File: src/rtl/gpio_pkg.sv
// Shared GPIO definitions: default pin count and counter sizing helper.
// Used by both the GPIO output/direction block and the input capture path.
package gpio_pkg;

  localparam int GPIO_WIDTH = 32;

  // Bits needed to count 0..n-1, never less than one bit.
  function automatic int cnt_width(input int n);
    if (n <= 1) begin
      return 1;
    end
    return $clog2(n);
  endfunction

endpackage

File: src/rtl/gpio_debounce_bit.sv
// One pin: synchroniser chain, debounce counter and stable level flop.
// update_o pulses in the cycle whose edge will load a new stable level.
module gpio_debounce_bit
  import gpio_pkg::*;
#(
  parameter int SYNC_STAGES     = 2,
  parameter int DEBOUNCE_CYCLES = 4
) (
  input  logic clk_i,
  input  logic rst_ni,
  input  logic pin_i,
  output logic stable_o,
  output logic update_o,
  output logic new_level_o
);

  localparam int                CNT_W    = cnt_width(DEBOUNCE_CYCLES);
  localparam logic [CNT_W-1:0]  CNT_LAST = CNT_W'(DEBOUNCE_CYCLES - 1);

  logic [SYNC_STAGES-1:0] sync_q;
  logic                   sync_lvl;
  logic [CNT_W-1:0]       cnt_q, cnt_d;
  logic                   stable_q, stable_d;
  logic                   update;

  assign sync_lvl = sync_q[SYNC_STAGES-1];

  always_ff @(posedge clk_i or negedge rst_ni) begin
    if (!rst_ni) begin
      sync_q <= '0;
    end else begin
      sync_q <= {sync_q[SYNC_STAGES-2:0], pin_i};
    end
  end

  // Any cycle where the synchronised level agrees with the stable level
  // restarts the count, so short glitches never accumulate.
  always_comb begin
    cnt_d    = cnt_q;
    stable_d = stable_q;
    update   = 1'b0;
    if (sync_lvl == stable_q) begin
      cnt_d = '0;
    end else if (cnt_q == CNT_LAST) begin
      stable_d = sync_lvl;
      cnt_d    = '0;
      update   = 1'b1;
    end else begin
      cnt_d = cnt_q + CNT_W'(1);
    end
  end

  always_ff @(posedge clk_i or negedge rst_ni) begin
    if (!rst_ni) begin
      cnt_q    <= '0;
      stable_q <= 1'b0;
    end else begin
      cnt_q    <= cnt_d;
      stable_q <= stable_d;
    end
  end

  assign stable_o    = stable_q;
  assign update_o    = update;
  assign new_level_o = sync_lvl;

endmodule

File: src/rtl/gpio_in_capture.sv
// GPIO input conditioning: per-pin synchronise/debounce, edge status with
// write-1-to-clear, and a registered level interrupt from enabled status.
module gpio_in_capture
  import gpio_pkg::*;
#(
  parameter int WIDTH           = GPIO_WIDTH,
  parameter int SYNC_STAGES     = 2,
  parameter int DEBOUNCE_CYCLES = 4
) (
  input  logic             i_clk,
  input  logic             i_rst_n,
  input  logic [WIDTH-1:0] i_PIN,
  input  logic [WIDTH-1:0] i_RISE,
  input  logic [WIDTH-1:0] i_FALL,
  input  logic [WIDTH-1:0] i_IE,
  input  logic [WIDTH-1:0] i_CLR,
  input  logic             i_WEC,
  output logic [WIDTH-1:0] o_DIN,
  output logic [WIDTH-1:0] o_STAT,
  output logic             o_IRQ
);

  logic [WIDTH-1:0] din;
  logic [WIDTH-1:0] upd;
  logic [WIDTH-1:0] new_lvl;
  logic [WIDTH-1:0] rise;
  logic [WIDTH-1:0] fall;
  logic [WIDTH-1:0] clr_mask;
  logic [WIDTH-1:0] stat_q, stat_d;
  logic             irq_q, irq_d;

  generate
    for (genvar gi = 0; gi < WIDTH; gi++) begin : g_bit
      gpio_debounce_bit #(
        .SYNC_STAGES    (SYNC_STAGES),
        .DEBOUNCE_CYCLES(DEBOUNCE_CYCLES)
      ) u_deb (
        .clk_i      (i_clk),
        .rst_ni     (i_rst_n),
        .pin_i      (i_PIN[gi]),
        .stable_o   (din[gi]),
        .update_o   (upd[gi]),
        .new_level_o(new_lvl[gi])
      );
    end
  endgenerate

  // Set terms are ORed after the clear, so a same-cycle set wins.
  always_comb begin
    clr_mask = i_WEC ? i_CLR : '0;
    rise     = upd & new_lvl;
    fall     = upd & ~new_lvl;
    stat_d   = (stat_q & ~clr_mask) | (rise & i_RISE) | (fall & i_FALL);
    irq_d    = |(stat_q & i_IE);
  end

  always_ff @(posedge i_clk or negedge i_rst_n) begin
    if (!i_rst_n) begin
      stat_q <= '0;
      irq_q  <= 1'b0;
    end else begin
      stat_q <= stat_d;
      irq_q  <= irq_d;
    end
  end

  assign o_DIN  = din;
  assign o_STAT = stat_q;
  assign o_IRQ  = irq_q;

endmodule

File: config.mk
export PLATFORM = asap7
export DESIGN_NAME = gpio_in_capture
export DESIGN_NICKNAME = d
export VERILOG_FILES = /design/src/rtl/gpio_pkg.sv /design/src/rtl/gpio_debounce_bit.sv /design/src/rtl/gpio_in_capture.sv
export SDC_FILE = /design/constraint.sdc
export NUM_CORES = 1
export LEC_CHECK = 0
export BUFFER_PORTS_ARGS = -buffer_cell BUFx2_ASAP7_75t_R
export CORE_MARGIN = 1.2
export CORE_UTILIZATION = 25
export CORNER = BC
export CTS_BUF_LIST = BUFx4_ASAP7_75t_R BUFx8_ASAP7_75t_R
export DETAILED_ROUTE_END_ITERATION = 8
export GPL_ROUTABILITY_DRIVEN = 0
export PLACE_DENSITY = 0.47
export SYNTH_ARGS = -nofsm -noshare
export SYNTH_HDL_FRONTEND = slang
export SYNTH_SLANG_ARGS = --single-unit
File: constraint.sdc
# times in ps, capacitances in fF
create_clock -name i_clk -period 240 [get_ports i_clk]
set_input_delay 48 -clock i_clk [delete_from_list [all_inputs] [get_ports i_clk]]
set_output_delay 48 -clock i_clk [all_outputs]
set_load 2 [all_outputs]
==> metrics, run 1 <==
WP buf/inv 2; DRT iter0 DRCs 168; CP arrival 137 ps; Core Region 484.2 µm²; Final Max Slew Viols 0; Critical Path End o_DIN[27]; number of placement rows 81; Power per Cell Area 27330 nW/µm²; Unique masters post-synth 16; Die Wd approximately 25 µm; Bufs on Longest Clock Path 2; leading area contributor after synthesis DFFASRHQNx1; crit path max-delay cell type DFFASRHQNx1; Max Freq 5403 MHz; Clock Pin Slew Worst Setup and Hold Paths 15 ps; Routed M2 length 1.150 mm; Ports 228; WL final 2.636 mm; post-synth top area share 0.5933; # hold bufs at CTS 40; Worst Setup Start Kind flip-flop; Hold Vio Cnt, Final 0; via/cell ratio 5.690; Clock Power Share 0.185; Tmin final 185.1 ps; max incr delay on CP around 50 ps; Post-CTS Setup Bufs 0; Design Area, Final 159.1 µm²; Post-Syn Area 123.3 µm²; first-pass GRT wire length 4.086 mm; crit-path leading delay family flip-flops; Highest Signal Layer M5; Initial DRT Pass Iterations 3; drc violations 0; Tot GR Track Use 0.05475; WP data required 192 ps; vias in the first global route between 7000 and 8000; crit path from g_bit[27].u_deb.stable_o; R2R Setup Slk 83 ps; Root Driver BUFx8; Antenna Nets Post-Route 0; Mean Syn Cell Area 0.1618 µm²; Crit. End Element primary output; Worst-Margin Slew between 70 and 80 ps; synth warn 1; Die Height 24.61 µm; multi-input logic area 41.68 µm²; Post-DP Area 151.4 µm²; fraction of layout cells with a size suffix above 1 0.4186; CP max FO 3; initial cell density of the core 0.2547; Sw Ratio 0.3271; GR Overflow Total 0; Switch Pwr 1422 µW; Die ar. 605.6 µm²; RSZ-0062 raised after global routing false; Leakage about 0.077 µW; status complete, no violations; critical register-to-register path endpoint o_IRQ; skew final 3.836 ps; IO Port Bufs roughly 230; Synth area leaders DFFASRHQNx1 59%, XOR2x2 8.3%, OA21x2 5.3%; Cell Chain, Critical Path INVx1, BUFx2; relative slew slack 0.7517; TritonCTS buffer count 17; setup_tns 0 ps; Hold Path Class input pin to flip-flop; clk sinks 193; Critical R2R Launch o_STAT[23]; Worst-Skew Late Latency between 50 and 60 ps; largest net degree at the start of global routing 36; hpwl dp 2.057 mm; final net count 1386; # diodes 0; Layout Area Growth over Synthesis 28.99%; wire length on M3 1.071 mm; part of the power in registers 0.423; final worst path period share 0.7712; WS Path Type flip-flop to primary output; Peak VDD IR 6.213 mV; Seq/Total Area, Yosys 0.5933; post-cts gate resize count 0; Post-Syn Instances roughly 760; Final Setup Violations 0; # Max-Cap Violations 0; H-tree levels 4; Detail Route M4 WL 268 µm; Reg2Reg Depth 5; CTS tree done; Routed wire per std cell 1.887 µm; vias 7949; FF+latch area 73.16 µm²; Internal 2925 µW; critical path depth in cells 2; filler cell count about 2300; Gate power share 0.392; #FFs+latches synth 193
-- sequential cells by signal, indices dropped and copies added (netlist names) --
signal and cells:
o_IRQ 1, g_bit.u_deb.stable_o 32, g_bit.u_deb.sync_q 64, g_bit.u_deb.cnt_q 64, o_STAT 32
-- metal layers --
metal	GRT usage	vias up
M1	-	3063
M2	0.1285	4396
M3	0.08874	378
M4	0.03262	112
M5	0.02489	0
M6	0	0
M7	0	-
-- cells in the final DEF (no fill, tap or decap) --
master       netlist  routed
BUFx6f             0       3
AO221x1            6       6
AO22x1            10      10
AND3x1            64      64
BUFx4              0       1
AO21x1            32      32
INVx2              5       8
XOR2x2            64      64
INVx5              0       3
NOR2x1            32      32
TIEHIx1            1     193
NAND2x1           64      64
BUFx3              0       6
INVx4              0       2
DFFASRHQNx1      193     193
INVx1            121     121
INVx3              3       9
BUFx8              0      17
BUFx2             36     276
AND2x2            64      64
OA21x2            64      64
OR4x1              3       3
-- power by group through the flow --
stage               Sequential [µW]  Clock, µW  Combinational, µW
floorplan                      1840          0               1430
global placement               1860          0               1690
detailed placement             1870          0               1700
CTS                            1840        839               1720
global route                   1860        873               1800
finish                         1840        805               1700
-- stage by stage --
| step | power [µW] | std cells | worst slack [ps] | hold WS [ps] | utilization |
|---|---|---|---|---|---|
| after floorplan | 3265 | 954 | 92.94 | 30.83 | - |
| after global placement | 3557 | 1316 | 76.58 | 30.91 | 0.3126 |
| after detailed placement | 3568 | 1316 | 76.73 | 31.06 | 0.3126 |
| after CTS | 4402 | 1387 | 47.66 | 0.1153 | 0.3270 |
| after global routing | 4537 | 1397 | 45.11 | 0.06867 | 0.3285 |
| final | 4347 | 1397 | 54.92 | 5.925 | 0.3285 |
-- worst register-to-register path, stage delays in order (launching register included) --
cell and delay, ps:
DFFASRHQNx1 43, INVx2 10, AO22x1 25, AO221x1 25
OR4x1 25, OR4x1 26
-- cell type report --
cell class	count	share of cell area
clock inverters	14	0.006874
repair buffers	286	0.1332
well taps	162	0.02970
inverters	129	0.03648
multi-input cells	403	0.2621
clock buffers	17	0.01870
flip-flops and latches	193	0.4599
tie cells	193	0.05307
-- synth_stat cells --
library cell and count:
DFFASRHQNx1 193, INVx1 121, AND2x2 64, AND3x1 64
NAND2x1 64, OA21x2 64, XOR2x2 64, BUFx2 36
AO21x1 32, NOR2x1 32, AO22x1 10, AO221x1 6
INVx2 5, INVx3 3, OR4x1 3, TIEHIx1 1
-- worst min path at each step --
| stage | from | end | cells after the start |
|---|---|---|---|
| 2_1_floorplan | g_bit[0].u_deb.sync_q[0] | g_bit[0].u_deb.sync_q[1] | 1 |
| 3_3_place_gp | g_bit[11].u_deb.sync_q[0] | g_bit[11].u_deb.sync_q[1] | 1 |
| 3_5_place_dp | g_bit[22].u_deb.sync_q[0] | g_bit[22].u_deb.sync_q[1] | 1 |
| 4_1_cts | i_PIN[10] | g_bit[10].u_deb.sync_q[0] | 2 |
| 5_1_grt | i_PIN[9] | g_bit[9].u_deb.sync_q[0] | 2 |
| 6_report | i_PIN[13] | g_bit[13].u_deb.sync_q[0] | 2 |
-- cell families after synthesis --
group	Yosys count	share of synthesized area
buf+inv	165	0.06834
xor+xnor	64	0.08323
simple gates	227	0.1614
other cells	1	0.0003547
flops	193	0.5933
compound gates	112	0.09340
No activity file was read; power rests on OpenSTA's default activity.
==> inputs of run 2 (changes only) <==
- PLACE_DENSITY: 0.47 -> 0.48
- clock period: 240 -> 160 ps (I/O delays scaled with it)
==> run 2 against run 1 <==
Effect of this change: the run now ends with negative setup slack unresolved; largest cell class unchanged; setup slack got worse by 58 ps; critical endpoint is now o_DIN[8]; clock skew is 0.67 ps higher; final area increased by 10%; die area unchanged; via count grew 9.3%.
==> metrics, run 2 (same netlist as run 1, synthesis figures left out) <==
Ports 228 (unchanged); H-tree levels 4 (unchanged); Finished Layout Cells 1566 (+12%); first-pass GRT wire length 4.313 mm (+5.6%); largest registers g_bit.u_deb.cnt_q: 64 flops, g_bit.u_deb.sync_q: 64 flops; CTS tree done; Routed wire per std cell 1.782 µm (-5.6%); # diodes 0 (unchanged); Tot GR Track Use 0.05707 (+0.002314); CP arrival 131 ps (-6 ps); Max Freq a little over 6000 MHz; Initial DRT Pass Iterations 4 (+1); end of the worst hold path o_STAT[24]; commonest non-fill, non-tap cells in the layout 301 x BUFx2, 193 x DFFASRHQNx1, 193 x TIEHIx1; vias in the first global route 8158 (+9.7%); placed instance count 1324 (+0.61%); # Max-Cap Violations 0 (unchanged); Layout Area Growth over Synthesis 42.36%; number of placement rows 81 (unchanged); Final Max Slew Viols 0 (unchanged); largest net degree at the start of global routing 33 (-8.3%); R2R Setup Slk 5 ps (-78 ps); initial cell density of the core 0.2547 (unchanged); Core Region 484.2 µm² (unchanged); final worst setup slack -2.618 ps (-57.54 ps); CP max FO 3 (unchanged); Critical R2R Launch o_STAT[9]; Final Setup Violations 1 (+1); WP data required 128 ps (-64 ps); vias 8691 (+9.3%); Power per Cell Area 41730 nW/µm² (+53%); Crit. End Element primary output; Worst Setup Start Kind flip-flop; WS Path Type flip-flop to primary output; Reg2Reg Depth 5 (unchanged); Die Height 24.61 µm (unchanged); via/cell ratio 5.550 (-2.5%); Peak VDD IR 9.184 mV (+48%); TritonCTS buffer count 17 (unchanged); RSZ-0062 raised after global routing true; Bufs on Longest Clock Path 2 (unchanged); Worst-Margin Slew 102.7 ps (+23.22 ps); WL final 2.790 mm (+5.8%); Design Area, Final 175.6 µm² (+10%); Root Driver BUFx8; IO Port Bufs 227 (unchanged); Antenna Nets Post-Route 0 (unchanged); final net count 1554 (+12%); Hold Vio Cnt, Final 0 (unchanged); Hold Path Class input pin to flip-flop; status complete, but fails checks; Post-DP Area 152.3 µm² (+0.62%); Clock Pin Slew Worst Setup and Hold Paths 17 ps (about the same); Die Wd 24.61 µm (unchanged); final worst path period share 1.016; commonest non-fill, non-tap cell in the layout BUFx2; clk sinks 193 (unchanged); skew final 4.502 ps (+0.6665 ps); Leakage 0.09085 µW (+18%); failing checks negative setup slack; GR Overflow Total 0 (unchanged); Tmin final between 150 and 200 ps; min-delay src i_CLR[24]; fraction of layout cells with a size suffix above 1 0.5121 (+0.09348); setup_tns -2.618 ps (-2.618 ps); Hold Path Stages 4 (+2); critical register-to-register path endpoint o_IRQ; hpwl dp 2.080 mm (+1.2%); relative slew slack 0.6791 (-0.07256); Die ar. 605.6 µm² (unchanged); drc violations 0 (unchanged); DRT iter0 DRCs 93 (-45%); Worst-Skew Late Latency 53 ps (about the same)
run 2: cell type report:
cell class,instances,area [µm²]
clock buffers,17,2.974
clock inverters,15,1.720
fillers,2376,308.6
inverters,129,6.255
multi-input cells,403,41.71
flip-flops and latches,193,73.16
well taps,162,4.724
tie cells,193,8.442
repair buffers,454,36.57
run 2: worst max-delay path, cell delays in order, from the launching register on:
cell,delay (ps)
DFFASRHQNx1,47
INVx1,14
BUFx3,16
run 2: timing repair:
item                       in CTS  in global routing
hold endpoints to repair       83                  3
hold buffers                  129                  2
gates resized for setup        47                 57
setup endpoints to repair      40                 62
setup buffers                  53                 27
pin swaps                       1                  3
run 2: power breakdown:
group / switching, µW / leakage, µW / internal (µW)
sequential: 424 / 0.0220 / 2300
combinational: 1200 / 0.0653 / 2140
clock: 716 / 0.00356 / 539
total: 2340 / 0.0909 / 4980
run 2: through the flow:
stage	power (µW)	setup WS [ps]	util	hold WS (ps)
after floorplan	4897	12.94	-	15.10
after global placement	5346	7.780	0.3145	30.87
after detailed placement	5361	6.192	0.3145	31.05
after CTS	7157	-10.67	0.3550	0.1160
after global routing	7611	-12.36	0.3626	-0.004476
final	7326	-2.618	0.3626	5.341
run 2: worst max path at each step:
stage,startpoint,end,slack [ps],cells after the start
2_1_floorplan,o_STAT[0],o_IRQ,13,5
3_3_place_gp,o_STAT[9],o_IRQ,8,5
5_1_grt,g_bit[8].u_deb.stable_o,o_DIN[8],-12,2
6_report,g_bit[8].u_deb.stable_o,o_DIN[8],-3,2
3_5_place_dp,o_STAT[19],o_IRQ,6,5
4_1_cts,g_bit[8].u_deb.stable_o,o_DIN[8],-11,2
run 2: layer usage:
layer  track usage  share of wire  vias to the layer above  wire length (µm)
M5         0.02791          0.055                        4               154
M3         0.09803           0.43                      413              1198
M6               0              0                        0                 0
M4         0.03053           0.10                      126               290
M1               -              -                     3400                 -
M7               0              0                        -                 0
M2          0.1287           0.41                     4748              1147
==> inputs of run 3 (changes only) <==
- SYNTH_HIERARCHICAL: unset -> 1
- SYNTH_MINIMUM_KEEP_SIZE: unset -> 0
==> run 3 against run 2 <==
Effect of this change: the flow still finishes with violations (negative setup slack); non-clock buffer count rose by 16; via count rose by 1.3%; utilization rose by 0.064 points; fmax fell by 1.2%; die area rose by 2.1%; largest cell class unchanged.
==> metrics, run 3 <==
status complete, but fails checks; failing checks negative setup slack; largest net degree at the start of global routing 37 (+12%); Routed M2 length 1.158 mm (+0.96%); Routed wire per std cell 1.762 µm (-1.1%); # Max-Cap Violations 0 (unchanged); setup_tns -5.854 ps (-3.235 ps); skew final 4.217 ps (-0.2858 ps); largest registers g_bit.u_deb/cnt_q: 64 flops, g_bit.u_deb/sync_q: 64 flops; CP arrival 212 ps (+81 ps); synth warn 64 (+63); Mean Syn Cell Area 0.1589 µm² (-1.8%); vias in the first global route 8674 (+6.3%); total power 7304 µW (-0.30%); hpwl dp 2.184 mm (+5.0%); FF+latch area 73.16 µm² (unchanged); Tot GR Track Use 0.05913 (+0.002061); Worst-Margin Slew 59.00 ps (-43.68 ps); final worst setup slack -4.668 ps (-2.050 ps); commonest cells in the netlist 193 x DFFASRHQNx1, 153 x INVx1, 127 x AND2x2, 64 x AO21x1, 64 x AOI21x1; vias 8806 (+1.3%); crit path max-delay cell type DFFASRHQNx1; part of the power in registers 0.390 (+0.018); wire length on M3 1.292 mm (+7.8%); DRT iter0 DRCs 177 (+90%); Post-Place Setup Slack -5.761 ps (-11.95 ps); GR Overflow Total 0 (unchanged); Final Max Slew Viols 0 (unchanged); Bufs on Longest Clock Path 2 (unchanged); Worst Setup Start Kind flip-flop; CP dominant cell by count OR4x1; Crit. End Element flip-flop; WL final 2.847 mm (+2.0%); first-pass GRT wire length 4.501 mm (+4.4%); Leakage 0.09022 µW (-0.69%); drc violations 0 (unchanged); Post-Syn Area 126.2 µm² (+2.3%); Core Region 496.2 µm² (+2.5%); WS Path Type flip-flop to flip-flop; Clock Power Share 0.178 (+0.007); most common cell in the netlist DFFASRHQNx1; filler cell count 2516 (+5.9%); Reg2Reg Depth 5 (unchanged); Max Freq 6073 MHz (-1.2%); Root Driver BUFx8; Primary FF master, synth DFFASRHQNx1; CTS tree done; Hold Path Class input pin to flip-flop; Cell Chain, Critical Path INVx3, AO22x2, AO221x2, OR4x1, OR4x1; Switch Pwr 2518 µW (+7.4%); placed instance count 1362 (+2.9%); Synth async-reset ratio 1.000 (unchanged); Peak VDD IR 11.72 mV (+28%); Ports 228 (unchanged); Hold Vio Cnt, Final 0 (unchanged); Clock Pin Slew Worst Setup and Hold Paths 16 ps (about the same); clk sinks 193 (unchanged); #FFs+latches synth 193 (unchanged); Die Height 24.86 µm (+1.0%); via/cell ratio 5.449 (-1.8%); Antenna Nets Post-Route 0 (unchanged); Die ar. 618.2 µm² (+2.1%); Detail Route M4 WL 207 µm (-29%); Sw Ratio 0.3448 (+0.02467); leading area contributor after synthesis DFFASRHQNx1; H-tree levels 4 (unchanged); Initial DRT Pass Iterations 4 (unchanged); IO Port Bufs 227 (unchanged); Tmin final 164.7 ps (+2.050 ps); final worst path period share 1.029 (+0.01281); relative slew slack 0.8156 (+0.1365); final net count 1602 (+3.1%); Power per Cell Area 40530 nW/µm² (-2.9%); Gate power share 0.432 (-0.025); TritonCTS buffer count 17 (unchanged); Post-Syn Instances 794 (+4.2%); post-synth top area share 0.5799 (-0.01337); number of placement rows 82 (+1.2%); Final Setup Violations 4 (+3); Seq/Total Area, Yosys 0.5799 (-0.01337); commonest non-fill, non-tap cells in the layout 323 x BUFx2, 193 x DFFASRHQNx1, 193 x TIEHIx1; initial cell density of the core 0.2543 (-0.0004066); Hold Path Stages 3 (-1); Worst-Skew Late Latency 53 ps (about the same); # diodes 0 (unchanged); multi-input logic area 44.09 µm² (+5.7%); CP max FO 2 (-1); Die Wd 24.86 µm (+1.0%); Finished Layout Cells 1616 (+3.2%); commonest non-fill, non-tap cell in the layout BUFx2; Layout Area Growth over Synthesis 42.84%; WP data required 207 ps (+79 ps); Unique masters post-synth 17 (+1); Internal 4786 µW (-3.9%); fraction of layout cells with a size suffix above 1 0.4669 (-0.04517); RSZ-0062 raised after global routing true; Synth area leaders DFFASRHQNx1 58%, AND2x2 8.8%, XOR2x1 8.7%; max incr delay on CP 49 ps (+2 ps)
==> run 3: kinds of logic after synthesis <==
kind of cell,Yosys count,share of synthesized area
AOI/OAI and AO/OA,176,0.1468
DFF,193,0.5799
buffers and inverters,165,0.05940
xor gates and xnor gates,64,0.08864
and+or+nand+nor,163,0.1138
other,33,0.01144
==> run 3: timing repair <==
item                                    CTS  global route
gates resized for setup                  54            23
endpoints found under the setup margin   65            65
setup buffers                            51             9
hold buffers                            155             7
endpoints found under the hold margin    78             7
pin swaps                                 1             0
==> run 3: final timing paths <==
kind	start	endpoint	slack [ps]
min reg2reg	g_bit[26].u_deb/sync_q[0]	g_bit[26].u_deb/sync_q[1]	28
min	i_FALL[31]	o_STAT[31]	8
min in group asynchronous	i_rst_n	o_STAT[21]	11
max	o_STAT[10]	o_IRQ	-5
max reg2reg	o_STAT[10]	o_IRQ	-5
max in group asynchronous	i_rst_n	g_bit[30].u_deb/stable_o	99
==> run 3: per-layer routing <==
| metal | vias up | share of wire | GRT usage |
|---|---|---|---|
| M1 | 3398 | - | - |
| M2 | 4876 | 0.41 | 0.1330 |
| M3 | 379 | 0.45 | 0.1079 |
| M4 | 153 | 0.073 | 0.02467 |
| M5 | 0 | 0.066 | 0.02783 |
| M6 | 0 | 0 | 0 |
| M7 | - | 0 | 0 |
==> run 3: final cells by class <==
cell class                      count  share of cell area
Tie cell                          193             0.04684
Timing Repair Buffer              470              0.2050
Clock buffer                       17             0.01650
Tap cell                          164             0.02654
Sequential cell                   193              0.4060
Multi-Input combinational cell    403              0.2447
Inverter                          161             0.04037
Clock inverter                     15             0.01408
==> run 3: worst max-delay path, delay by kind of cell, from the launching register on <==
kind	cells	cell delay, ps
AOI/OAI and AO/OA	2	47
and+or+nand+nor	2	54
DFF	1	49
buffers and inverters	1	8
==> run 3: power groups by stage <==
stage               combinational (µW)  sequential, µW  clock, µW
global placement                  2520            2990          0
finish                            3160            2850       1300
global route                      3320            2890       1400
CTS                               3110            2860       1350
floorplan                         1920            2940          0
detailed placement                2530            3000          0
==> run 3: metrics by stage <==
stage / hold slack, ps / util / area (µm²)
finish: 7.523 / 0.3632 / 180.2
detailed placement: 31.10 / 0.3151 / 156.4
global placement: 30.91 / 0.3151 / 156.4
global route: 0.01384 / 0.3632 / 180.2
CTS: 0.2605 / 0.3597 / 178.5
floorplan: 15.10 / - / 133.2
